--- src/rtl/fft_sample_demux_1x16_if.sv ---
// Streaming bus for the 1-to-16 sample demux: serial sample input and parallel frame output.
// The master modport is the upstream/downstream side, and the slave modport is the demux itself.
interface fft_sample_demux_1x16_if #(
   parameter int DW = 16
);
   logic              s_valid;
   logic              s_ready;
   logic [DW-1:0]     s_data;
   logic              s_last;
   logic              m_valid;
   logic              m_ready;
   logic [16*DW-1:0]  m_data;

   modport master (
      output s_valid, s_data, s_last, m_ready,
      input  s_ready, m_valid, m_data
   );

   modport slave (
      input  s_valid, s_data, s_last, m_ready,
      output s_ready, m_valid, m_data
   );
endinterface

--- src/rtl/fft_sample_demux_1x16.sv ---
// Collects serial samples into a 16-lane parallel frame and hands it downstream.
// A frame that ends early is padded with zeros and flagged, and a new frame can start on the edge where the old one is consumed.
module fft_sample_demux_1x16 #(
   parameter int DW = 16
) (
   input  logic                      clk,
   input  logic                      rst,
   fft_sample_demux_1x16_if.slave    bus,
   output logic [15:0]               lane_sel,
   output logic                      err_short
);

   typedef enum logic {FILL, HOLD} state_t;

   state_t              state, state_next;
   logic [3:0]          cnt, cnt_next, wr_idx;
   logic                err_next;
   logic                accept, consume, short_close;
   logic [15:0][DW-1:0] frame_buf;

   assign bus.s_ready = (state == FILL) ? 1'b1 : bus.m_ready;
   assign bus.m_valid = (state == HOLD);
   assign bus.m_data  = frame_buf;

   assign accept  = bus.s_valid && bus.s_ready;
   assign consume = bus.m_valid && bus.m_ready;
   // A sample taken while HOLD drains is the first sample of the next frame.
   assign wr_idx      = (state == HOLD) ? 4'd0 : cnt;
   assign short_close = accept && bus.s_last && (wr_idx != 4'd15);

   always_comb begin
      state_next = state;
      cnt_next   = cnt;
      err_next   = 1'b0;
      case (state)
         FILL: begin
            if (accept) begin
               if (cnt == 4'd15) begin
                  state_next = HOLD;
                  cnt_next   = 4'd0;
               end else if (bus.s_last) begin
                  state_next = HOLD;
                  cnt_next   = 4'd0;
                  err_next   = 1'b1;
               end else begin
                  cnt_next   = cnt + 4'd1;
               end
            end
         end
         HOLD: begin
            if (consume) begin
               if (accept && bus.s_last) begin
                  state_next = HOLD;
                  cnt_next   = 4'd0;
                  err_next   = 1'b1;
               end else if (accept) begin
                  state_next = FILL;
                  cnt_next   = 4'd1;
               end else begin
                  state_next = FILL;
                  cnt_next   = 4'd0;
               end
            end
         end
         default: begin
            state_next = FILL;
            cnt_next   = 4'd0;
         end
      endcase
   end

   always_ff @(posedge clk or posedge rst) begin
      if (rst) begin
         state     <= FILL;
         cnt       <= 4'd0;
         lane_sel  <= 16'h0001;
         err_short <= 1'b0;
      end else begin
         state     <= state_next;
         cnt       <= cnt_next;
         lane_sel  <= 16'h0001 << cnt_next;
         err_short <= err_next;
      end
   end

   // On an early close, the lanes above the last written one are cleared so stale data never leaks out.
   always_ff @(posedge clk or posedge rst) begin
      if (rst) begin
         frame_buf <= '0;
      end else if (accept) begin
         for (int k = 0; k < 16; k++) begin
            if (4'(k) == wr_idx)
               frame_buf[k] <= bus.s_data;
            else if (short_close && (4'(k) > wr_idx))
               frame_buf[k] <= '0;
         end
      end
   end

endmodule

--- src/flat_wrapper.sv ---
// flat-port wrapper written by rule: the top's interface ports become plain ports
module fft_sample_demux_1x16_flat 
#(
   parameter int DW = 16
)
  (clk, rst, lane_sel, err_short, bus_s_valid, bus_s_data, bus_s_last, bus_m_ready, bus_s_ready, bus_m_valid, bus_m_data);
  fft_sample_demux_1x16_if #(.DW(DW)) bus_i ();
  input  logic clk;
  input  logic rst;
  output logic [15:0] lane_sel;
  output logic err_short;
  input wire logic [$bits(bus_i.s_valid)-1:0] bus_s_valid;
  input wire logic [$bits(bus_i.s_data)-1:0] bus_s_data;
  input wire logic [$bits(bus_i.s_last)-1:0] bus_s_last;
  input wire logic [$bits(bus_i.m_ready)-1:0] bus_m_ready;
  output wire logic [$bits(bus_i.s_ready)-1:0] bus_s_ready;
  output wire logic [$bits(bus_i.m_valid)-1:0] bus_m_valid;
  output wire logic [$bits(bus_i.m_data)-1:0] bus_m_data;
  assign bus_i.s_valid = bus_s_valid;
  assign bus_i.s_data = bus_s_data;
  assign bus_i.s_last = bus_s_last;
  assign bus_i.m_ready = bus_m_ready;
  assign bus_s_ready = bus_i.s_ready;
  assign bus_m_valid = bus_i.m_valid;
  assign bus_m_data = bus_i.m_data;
  fft_sample_demux_1x16 #(.DW(DW)) u_core (.clk(clk), .rst(rst), .bus(bus_i), .lane_sel(lane_sel), .err_short(err_short));
endmodule
--- config.mk ---
export PLATFORM = asap7
export DESIGN_NAME = fft_sample_demux_1x16_flat
export DESIGN_NICKNAME = d
export VERILOG_FILES = /design/src/rtl/fft_sample_demux_1x16_if.sv /design/src/rtl/fft_sample_demux_1x16.sv /design/src/flat_wrapper.sv
export SDC_FILE = /design/constraint.sdc
export NUM_CORES = 1
export LEC_CHECK = 0
export BUFFER_PORTS_ARGS = -buffer_cell BUFx3_ASAP7_75t_R
export CAP_MARGIN = 20
export CORE_MARGIN = 1
export CORE_UTILIZATION = 55
export CORNER = WC
export DETAILED_ROUTE_END_ITERATION = 10
export PLACE_DENSITY = 0.78
export SLEW_MARGIN = 15
export SYNTH_ARGS = -nofsm -noshare
export SYNTH_HDL_FRONTEND = slang
export SYNTH_SLANG_ARGS = --single-unit
--- constraint.sdc ---
# times in ps, capacitances in fF
create_clock -name clk -period 3660 [get_ports clk]
set_input_delay 366 -clock clk [delete_from_list [all_inputs] [get_ports clk]]
set_output_delay 366 -clock clk [all_outputs]
set_load 3 [all_outputs]
==> out/qor.txt, run 1 <==
post-route ant nets: 0
Max Slew Vio Count: 0
CTS tree: done
Initial Util: 0.562
Mapped Avg Cell Area: 0.151 µm²
register bit total from synthesis: 278
hold path depth: 2
Setup CP Type: in -> out
H-Tree Depth: 2
vias in the first global route: 11600
Critical R2R Capture: u_core.bus.m_data[120]
reg-to-reg slack, setup: 2976 ps
via count: 13400
Setup TNS Final: 0 ps
share of cells above drive strength 1: 0.277
Worst-Margin Slew: 257 ps
Synth area leader: DFFASRHQNx1
cell with the most instances after synthesis: INVx1
DRT Pass-1 Iters: 4
nets@finish: 1704
Max-Cap Viols: 0
# placed instances: 1777
std cell rows: 66
Hold Vio Cnt, Final: 0
Routed WL: 4500 µm
min cycle time layout: 855 ps
register area share after synthesis: 0.584
RR Startpoint: u_core.bus.m_valid
worst-path fanout max: 9
crit path from: bus_m_ready
Vias/cell: 7.28
# DRC: 0
routed length on M3: 2200 µm
Antenna diodes: 0
Mapped Cells: 1194
slew margin rel.: 0.196
number of port buffers: 295
count of unique library cells instantiated by Yosys: 36
RePlAce Congestion: 0.589
Area Overhead vs Synth: 23.1%
Power Density: 652 nW/µm²
Critical Path AT: 489 ps
final setup violation count: 0
Post-Synthesis Cell Area: 180 µm²
total core area: 321 µm²
critical path capture point type: output pin
Req. time, crit path: 3294 ps
Post-synth top cells: 279 x INVx1, 278 x DFFASRHQNx1, 123 x AO21x1
1st-iter DRT viols: 482
critical path endpoint: bus_s_ready
final std cells w/o fill: 1839
WL/cell: 2.45 µm
Die H: 20.1 µm
grt ovf: 0
Worst-Skew Late Latency: 134 ps
Synth Flop Type: DFFASRHQNx1
# resized after CTS: 0
GRT Util Overall: 0.131
Pleak: 2590 nW
synth top area cells: DFFASRHQNx1 58%, INVx1 6.8%, AO21x1 6.0%
Die Width: 20.1 µm
Max Clock Freq: 1170 MHz
CP Launch Type: primary input
peak supply drop: 244 µV
post-DP HPWL: 3230 µm
fillers: 1646
Hold Path Class: reg -> reg
M4 wire len: 705 µm
ys async rst share: 1.00
Die ar.: 405 µm²
hold_buf cts: 0
reg2reg path depth: 6
CTS sink count: 278
Synth top area share: 0.584
pin count of the biggest net entering global routing: 67
Setup Skew: 9.37 ps
RSZ-0062 raised after global routing: false
Yosys warning count: 1
status: completed
wl on M2: 1420 µm
setup bufs post-CTS: 0
root buffer cell: BUFx4
CTS Buf Count: 34
final cycle utilization of the critical path: 0.234
clk buf depth: 3
global-route wire length before repair: 6700 µm
Clk pin slew, worst setup/hold paths: 23 ps
# IOs: 296
logic make-up after synthesis:
| kind of cell | Yosys count | synth area share |
|---|---|---|
| flip-flops | 278 | 0.584 |
| AND/OR/NAND/NOR | 192 | 0.0993 |
| AO/OA/AOI/OAI | 312 | 0.190 |
| other | 1 | 0.000242 |
| buffers and inverters | 411 | 0.126 |
state kept, by name, summed over array words and instances, names as in the netlist:
signal,flops
u_core.err_short,1
u_core.cnt,4
u_core.bus.m_data,256
u_core.bus.m_valid,1
u_core.lane_sel,16
power by group:
group          leakage, nW  switching, mW  internal [mW]
Combinational         1910         0.0190         0.0120
Clock                  164         0.0242         0.0355
Sequential             521        0.00259         0.0489
routing by layer:
layer	part of all wire	global-route usage
M5	0.039	0.0311
M2	0.32	0.313
M6	0	0
M7	0	0
M4	0.16	0.0393
M3	0.49	0.263
layout make-up:
class | instances | area (µm²) | share of cell area
Sequential cell | 278 | 105 | 0.474
Multi-Input combinational cell | 504 | 52.3 | 0.235
Timing Repair Buffer | 303 | 27.0 | 0.121
Inverter | 284 | 12.5 | 0.0564
Tie cell | 278 | 12.2 | 0.0547
Clock buffer | 59 | 8.88 | 0.0400
Tap cell | 132 | 3.85 | 0.0173
Clock inverter | 1 | 0.0729 | 0.000328
layout by cell type (no fill, tap or decap), drive strengths merged, types with 25 or more instances in the layout:
| cell type | n |
|---|---|
| AND3 | 87 |
| AO21 | 125 |
| AO22 | 96 |
| AO32 | 32 |
| BUF | 362 |
| DFFASRHQN | 278 |
| INV | 285 |
| NAND2 | 25 |
| NOR2 | 35 |
| OA21 | 27 |
| TIEHI | 278 |
worst min path at each step:
stage	end	slack, ps	startpoint
floorplan	u_core.bus.m_data[0]	100	u_core.bus.m_data[0]
global placement	u_core.bus.m_data[222]	100	u_core.bus.m_data[222]
detailed placement	u_core.bus.m_data[218]	100	u_core.bus.m_data[218]
CTS	u_core.bus.m_data[218]	100	u_core.bus.m_data[218]
global route	u_core.bus.m_data[218]	103	u_core.bus.m_data[218]
finish	u_core.bus.m_data[218]	100	u_core.bus.m_data[218]
per-stage QoR:
stage	hold slack (ps)	worst slack (ps)	area [µm²]	util	power, mW
2_1_floorplan	100	1610	193	-	0.0758
3_3_place_gp	99.5	2800	213	0.661	0.0852
3_5_place_dp	100	2794	213	0.661	0.0855
4_1_cts	100	2805	221	0.689	0.144
5_1_grt	103	2801	222	0.691	0.149
6_report	99.8	2805	222	0.691	0.145
critical path, cell delays in order:
cell and delay (ps):
BUFx3 33, OR2x2 50, BUFx3 38
(Power assumes the default switching activity.)
==> inputs of run 2 (changes only) <==
--- a/config.mk
+++ b/config.mk
@@ -8,10 +8,10 @@
 export BUFFER_PORTS_ARGS = -buffer_cell BUFx3_ASAP7_75t_R
 export CAP_MARGIN = 20
 export CORE_MARGIN = 1
-export CORE_UTILIZATION = 55
+export CORE_UTILIZATION = 50
 export CORNER = WC
 export DETAILED_ROUTE_END_ITERATION = 10
-export PLACE_DENSITY = 0.78
+export PLACE_DENSITY = 0.75
 export SLEW_MARGIN = 15
 export SYNTH_ARGS = -nofsm -noshare
 export SYNTH_HDL_FRONTEND = slang
==> constraint.sdc (replaced) <==
# times in ps, capacitances in fF
create_clock -name clk -period 780 [get_ports clk]
set_input_delay 78 -clock clk [delete_from_list [all_inputs] [get_ports clk]]
set_output_delay 78 -clock clk [all_outputs]
set_load 3 [all_outputs]
==> run 2 against run 1 <==
  * Count of clock-buffer cells in the layout down 12
  * Register-to-register slack worse by 2800 ps
  * Setup slack worse by 2600 ps
  * Clock power rose to 4.0 times the previous value
  * Design area down 0.75%
  * Critical endpoint is now u_core.bus.m_data[181]
  * Sequential share of layout area up 0.36 points
  * Die area up 9.0%
  * Highest routed layer unchanged
  * Power rose to 4.4 times the previous value
  * Hold slack worse by 94 ps
==> out/qor.txt, run 2 (same netlist as run 1, synthesis figures left out) <==
status: completed
1st-iter DRT viols: 469 (-2.7%)
CTS Buf Count: 34 (unchanged)
WL/cell: 2.54 µm (+3.7%)
peak supply drop: 1140 µV (+370%)
RSZ-0062 raised after global routing: false
Clk pin slew, worst setup/hold paths: 22 ps (about the same)
Setup CP Type: reg -> reg
setup bufs post-CTS: 0 (unchanged)
Area Overhead vs Synth: 22.2%
pin count of the biggest net entering global routing: 91 (+36%)
share of cells above drive strength 1: 0.273 (-0.00383)
final setup violation count: 0 (unchanged)
Critical Path AT: 693 ps (+203 ps)
Die Width: 21.0 µm (+4.4%)
nets@finish: 1706 (+0.12%)
clk buf depth: 3 (unchanged)
CP Launch Type: register
Vias/cell: 7.30 (+0.27%)
global-route wire length before repair: 6850 µm (+2.2%)
min cycle time layout: 591 ps
# IOs: 296 (unchanged)
std cell rows: 70 (+6.1%)
# DRC: 0 (unchanged)
RePlAce Congestion: 0.580 (-1.5%)
total power: 632 µW (+340%)
vias in the first global route: 11700 (+1.4%)
GRT Util Overall: 0.125 (-0.00578)
Clk pwr share: 0.383 (-0.030)
Worst-Skew Late Latency: 135 ps (about the same)
min-delay src: bus_m_ready
via count: 13400 (+0.22%)
P_int: 418 µW (+330%)
Antenna diodes: 0 (unchanged)
DRT Pass-1 Iters: 4 (unchanged)
H-Tree Depth: 2 (unchanged)
Net Sw Power: 211 µW (+360%)
register share of total power: 0.383 (+0.024)
max FFs per register: 256 (unchanged)
Worst Hold End: u_core.bus.m_valid
Max Slew Vio Count: 0 (unchanged)
slew margin rel.: 0.276 (+0.0805)
final cycle utilization of the critical path: 0.758
Hold Vio Cnt, Final: 0 (unchanged)
Slowest-stage cell, CP: DFFASRHQNx1
Max Clock Freq: 1690 MHz
post-DP HPWL: 3290 µm (+1.6%)
Die ar.: 441 µm² (+9.0%)
worst-path fanout max: 19 (+10)
CTS sink count: 278 (unchanged)
Setup Skew: 9.25 ps (-0.118 ps)
Hold Path Class: in -> reg
commonest non-fill, non-tap cell in the layout: BUFx3
Die H: 21.0 µm (+4.4%)
Pleak: 2550 nW (-1.4%)
reg2reg path depth: 4 (-2)
slowest stage delay, CP: 169 ps (+119 ps)
crit-path cells: AND3x1 > AND2x2 > OAI21x1 > AO21x1
most frequent cells in the layout: 295 x BUFx3, 278 x INVx1, 278 x DFFASRHQNx1, 278 x TIEHIx1, 122 x AO21x1
Comb pwr share: 0.234 (+0.006)
CTS tree: done
Worst-Margin Slew: 232 ps (-25.8 ps)
post-route ant nets: 0 (unchanged)
Critical R2R Capture: u_core.bus.m_data[181]
critical path capture point type: register
root buffer cell: BUFx4
RR Startpoint: u_core.cnt[2]
Routed WL: 4660 µm (+3.6%)
Req. time, crit path: 881 ps (-2413 ps)
reg-to-reg slack, setup: 189 ps (-2788 ps)
Max-Cap Viols: 0 (unchanged)
Setup TNS Final: 0 ps (unchanged)
Initial Util: 0.504 (-0.0577)
total core area: 358 µm² (+11%)
grt ovf: 0 (unchanged)
Net Sw Frac: 0.335 (+0.0185)
number of port buffers: 295 (unchanged)
Power Density: 2870 nW/µm² (+340%)
hold path depth: 3 (+1)
## run 2: cell types whose count changed in the layout (fill, tap and decap cells not counted), moves of 2 or more
cell     delta
BUFx10      -5
BUFx3       -3
BUFx16f     -2
BUFx5       +2
BUFx8       -3
## run 2: repair_timing
| action | 4_1_cts | 5_1_grt |
|---|---|---|
| hold buffers | 2 | 1 |
| gates resized for setup | 0 | 0 |
| endpoints found under the hold margin | 87 | 1 |
## run 2: final cells by class
cell class | count | area [µm²]
well taps | 140 | 4.08
tie cells | 278 | 12.2
inverters | 284 | 12.6
clock buffers | 47 | 7.04
flip-flops and latches | 278 | 105
clock inverters | 2 | 0.146
fillers | 1884 | 138
repair buffers | 305 | 26.7
multi-input cells | 504 | 52.3
## run 2: power groups by stage
stage	clock network [mW]	registers [mW]	logic, mW
2_1_floorplan	0	0.243	0.105
3_3_place_gp	0	0.247	0.145
3_5_place_dp	0	0.247	0.147
4_1_cts	0.242	0.242	0.147
5_1_grt	0.254	0.243	0.154
6_report	0.242	0.242	0.148
## run 2: worst max-delay path by stage
stage	startpoint	end	slack, ps
CTS	u_core.bus.m_valid	u_core.bus.m_data[200]	199
global route	u_core.bus.m_valid	u_core.bus.m_data[199]	169
global placement	u_core.cnt[2]	u_core.bus.m_data[178]	220
finish	u_core.cnt[2]	u_core.bus.m_data[181]	189
detailed placement	u_core.bus.m_valid	u_core.bus.m_data[206]	208
floorplan	rst	u_core.lane_sel[0]	137
## run 2: per-layer routing
layer,up-vias,routed length (µm),global-route usage
M3,1364,2280,0.255
M4,243,738,0.0435
M2,7298,1460,0.290
M6,0,0,0
M1,4509,-,-
M7,-,0,0
M5,0,193,0.0303
## run 2: critical path: cells and delay by family, from the launching register on
| kind | cells | cell delay [ps] |
|---|---|---|
| and+or+nand+nor | 2 | 218 |
| DFF | 1 | 169 |
| AOI/OAI and AO/OA | 2 | 156 |
## run 2: metrics by stage
step	setup slack (ps)	util	hold WS (ps)	cells	cell area [µm²]
6_report	189	0.615	6.17	1838	220
5_1_grt	169	0.615	0.188	1838	220
4_1_cts	199	0.615	1.38	1837	220
3_5_place_dp	208	0.595	100	1786	213
3_3_place_gp	220	0.595	99.8	1786	213
2_1_floorplan	137	-	100	1471	193
==> inputs of run 3 (changes only) <==
--- a/config.mk
+++ b/config.mk
@@ -8,10 +8,10 @@
 export BUFFER_PORTS_ARGS = -buffer_cell BUFx3_ASAP7_75t_R
 export CAP_MARGIN = 20
 export CORE_MARGIN = 1
-export CORE_UTILIZATION = 50
+export CORE_UTILIZATION = 55
 export CORNER = WC
 export DETAILED_ROUTE_END_ITERATION = 10
-export PLACE_DENSITY = 0.75
+export PLACE_DENSITY = 0.78
 export SLEW_MARGIN = 15
 export SYNTH_ARGS = -nofsm -noshare
 export SYNTH_HDL_FRONTEND = slang
==> constraint.sdc (replaced) <==
# times in ps, capacitances in fF
create_clock -name clk -period 560 [get_ports clk]
set_input_delay 56 -clock clk [delete_from_list [all_inputs] [get_ports clk]]
set_output_delay 56 -clock clk [all_outputs]
set_load 3 [all_outputs]
==> run 3 against run 2 <==
  * Combinational power grew 43%
  * Setup slack lost 160 ps
  * Sequential power grew 38%
  * Clock power grew 55%
  * Utilization grew 8.0 points
  * Clock skew shrank 2.6 ps
  * Critical endpoint is now u_core.bus.m_data[161]
==> out/qor.txt, run 3 (same netlist as run 1, synthesis figures left out) <==
status: completed
vias in the first global route: 11900 (+1.8%)
final setup violation count: 0 (unchanged)
Multi-input gate area: 52.3 µm² (unchanged)
number of port buffers: 295 (unchanged)
Critical Path AT: 629 ps (-63 ps)
Setup TNS Final: 0 ps (unchanged)
Max-Cap Viols: 0 (unchanged)
GRT Util Overall: 0.133 (+0.00787)
min cycle time layout: 528 ps (-63.5 ps)
final core utilization: 0.696 (+0.0803)
worst-path fanout max: 17 (-2)
reg-to-reg slack, setup: 32 ps (-157 ps)
Setup CP Type: reg -> reg
critical path capture point type: register
post-DP HPWL: 3240 µm (-1.3%)
wl on M2: 1400 µm (-4.1%)
commonest non-fill, non-tap cell in the layout: BUFx3
via count: 13500 (+0.54%)
Max Slew Vio Count: 0 (unchanged)
slew margin rel.: 0.348 (+0.0716)
Hold Vio Cnt, Final: 0 (unchanged)
Hold Path Class: in -> async
setup bufs post-CTS: 0 (unchanged)
H-Tree Depth: 2 (unchanged)
Max Clock Freq: 1890 MHz (+12%)
most frequent cells in the layout: 299 x BUFx3, 278 x INVx1, 278 x DFFASRHQNx1, 278 x TIEHIx1, 122 x AO21x1
Power Density: 4120 nW/µm² (+44%)
pin count of the biggest net entering global routing: 87 (-4.4%)
total power: 921 µW (+46%)
post-route ant nets: 0 (unchanged)
Pleak: 2610 nW (+2.2%)
Routed WL: 4540 µm (-2.7%)
Setup Skew: 6.69 ps (-2.56 ps)
Area Overhead vs Synth: 23.9%
final cycle utilization of the critical path: 0.943 (+0.185)
routed length on M3: 2180 µm (-4.0%)
Worst-Margin Slew: 209 ps (-22.9 ps)
Die ar.: 405 µm² (-8.2%)
# IOs: 296 (unchanged)
Req. time, crit path: 661 ps (-220 ps)
CTS Buf Count: 34 (unchanged)
Antenna diodes: 0 (unchanged)
# DRC: 0 (unchanged)
Die H: 20.1 µm (-4.2%)
Die Width: 20.1 µm (-4.2%)
post-place setup slack: 44.0 ps (-164 ps)
RePlAce Congestion: 0.582 (+0.41%)
max FFs per register: 256 (unchanged)
share of cells above drive strength 1: 0.288 (+0.0151)
grt ovf: 0 (unchanged)
Vias/cell: 7.23 (-0.97%)
nets@finish: 1733 (+1.6%)
Worst-Skew Late Latency: 133 ps (-2 ps)
Initial Util: 0.562 (+0.0577)
clk buf depth: 3 (unchanged)
fillers: 1629 (-14%)
M4 wire len: 791 µm (+7.2%)
total core area: 321 µm² (-10%)
setup slack after layout: 32.0 ps (-157 ps)
FF+latch area: 105 µm² (unchanged)
peak supply drop: 1800 µV (+58%)
CP Launch Type: register
std cell rows: 66 (-5.7%)
global-route wire length before repair: 6820 µm (-0.37%)
root buffer cell: BUFx4
DRT Pass-1 Iters: 4 (unchanged)
CTS tree: done
1st-iter DRT viols: 460 (-1.9%)
CTS sink count: 278 (unchanged)
Clk pin slew, worst setup/hold paths: 22 ps (about the same)
RSZ-0062 raised after global routing: false
WL/cell: 2.43 µm (-4.2%)
## run 3: timing repair
| item | 4_1_cts | 5_1_grt |
|---|---|---|
| hold buffers | 19 | 0 |
| endpoints found under the hold margin | 313 | 0 |
| resized for setup | 0 | 0 |
| setup endpoints to repair | 0 | 0 |
## run 3: critical path, stage by stage (launching register included)
cell and delay, ps:
DFFASRHQNx1 143, BUFx2 71, AND3x1 40, BUFx2 61, NAND2x1 104, OA211x2 70
## run 3: routing by layer
layer  GRT usage  part of all wire  vias up
M2         0.315              0.31     7283
M1             -                 -     4572
M7             0                 0        -
M3         0.265              0.48     1409
M4        0.0487              0.17      222
M5        0.0289             0.036        0
M6             0                 0        0
## run 3: power breakdown
| part | internal [mW] | switching [mW] | leakage, nW | total (mW) |
|---|---|---|---|---|
| Combinational | 0.0805 | 0.128 | 1930 | 0.211 |
| Sequential | 0.320 | 0.0144 | 521 | 0.334 |
| Clock | 0.220 | 0.156 | 155 | 0.376 |
| Total | 0.620 | 0.298 | 2610 | 0.921 |
## run 3: per-stage QoR
step,cells,hold slack [ps],cell area [µm²]
floorplan,1471,82.0,193
finish,1866,3.97,224
global placement,1789,95.3,214
global route,1866,1.99,224
CTS,1866,0.706,224
detailed placement,1789,93.3,214
## run 3: final timing paths
check,from,end,cells after the start
setup / recovery,u_core.cnt[2],u_core.bus.m_data[161],5
hold / removal,rst,u_core.bus.m_data[6],4
setup reg to reg,u_core.cnt[2],u_core.bus.m_data[161],5
hold reg to reg,u_core.bus.m_data[219],u_core.bus.m_data[219],2
max in group asynchronous,rst,u_core.bus.m_data[113],5
min in group clk,bus_s_valid,u_core.cnt[0],3
## run 3: final cells by class
| class | instances | area share |
|---|---|---|
| Sequential cell | 278 | 0.471 |
| Multi-Input combinational cell | 504 | 0.234 |
| Timing Repair Buffer | 332 | 0.129 |
| Inverter | 284 | 0.0565 |
| Tie cell | 278 | 0.0544 |
| Clock buffer | 57 | 0.0379 |
| Tap cell | 132 | 0.0172 |
| Clock inverter | 1 | 0.000326 |
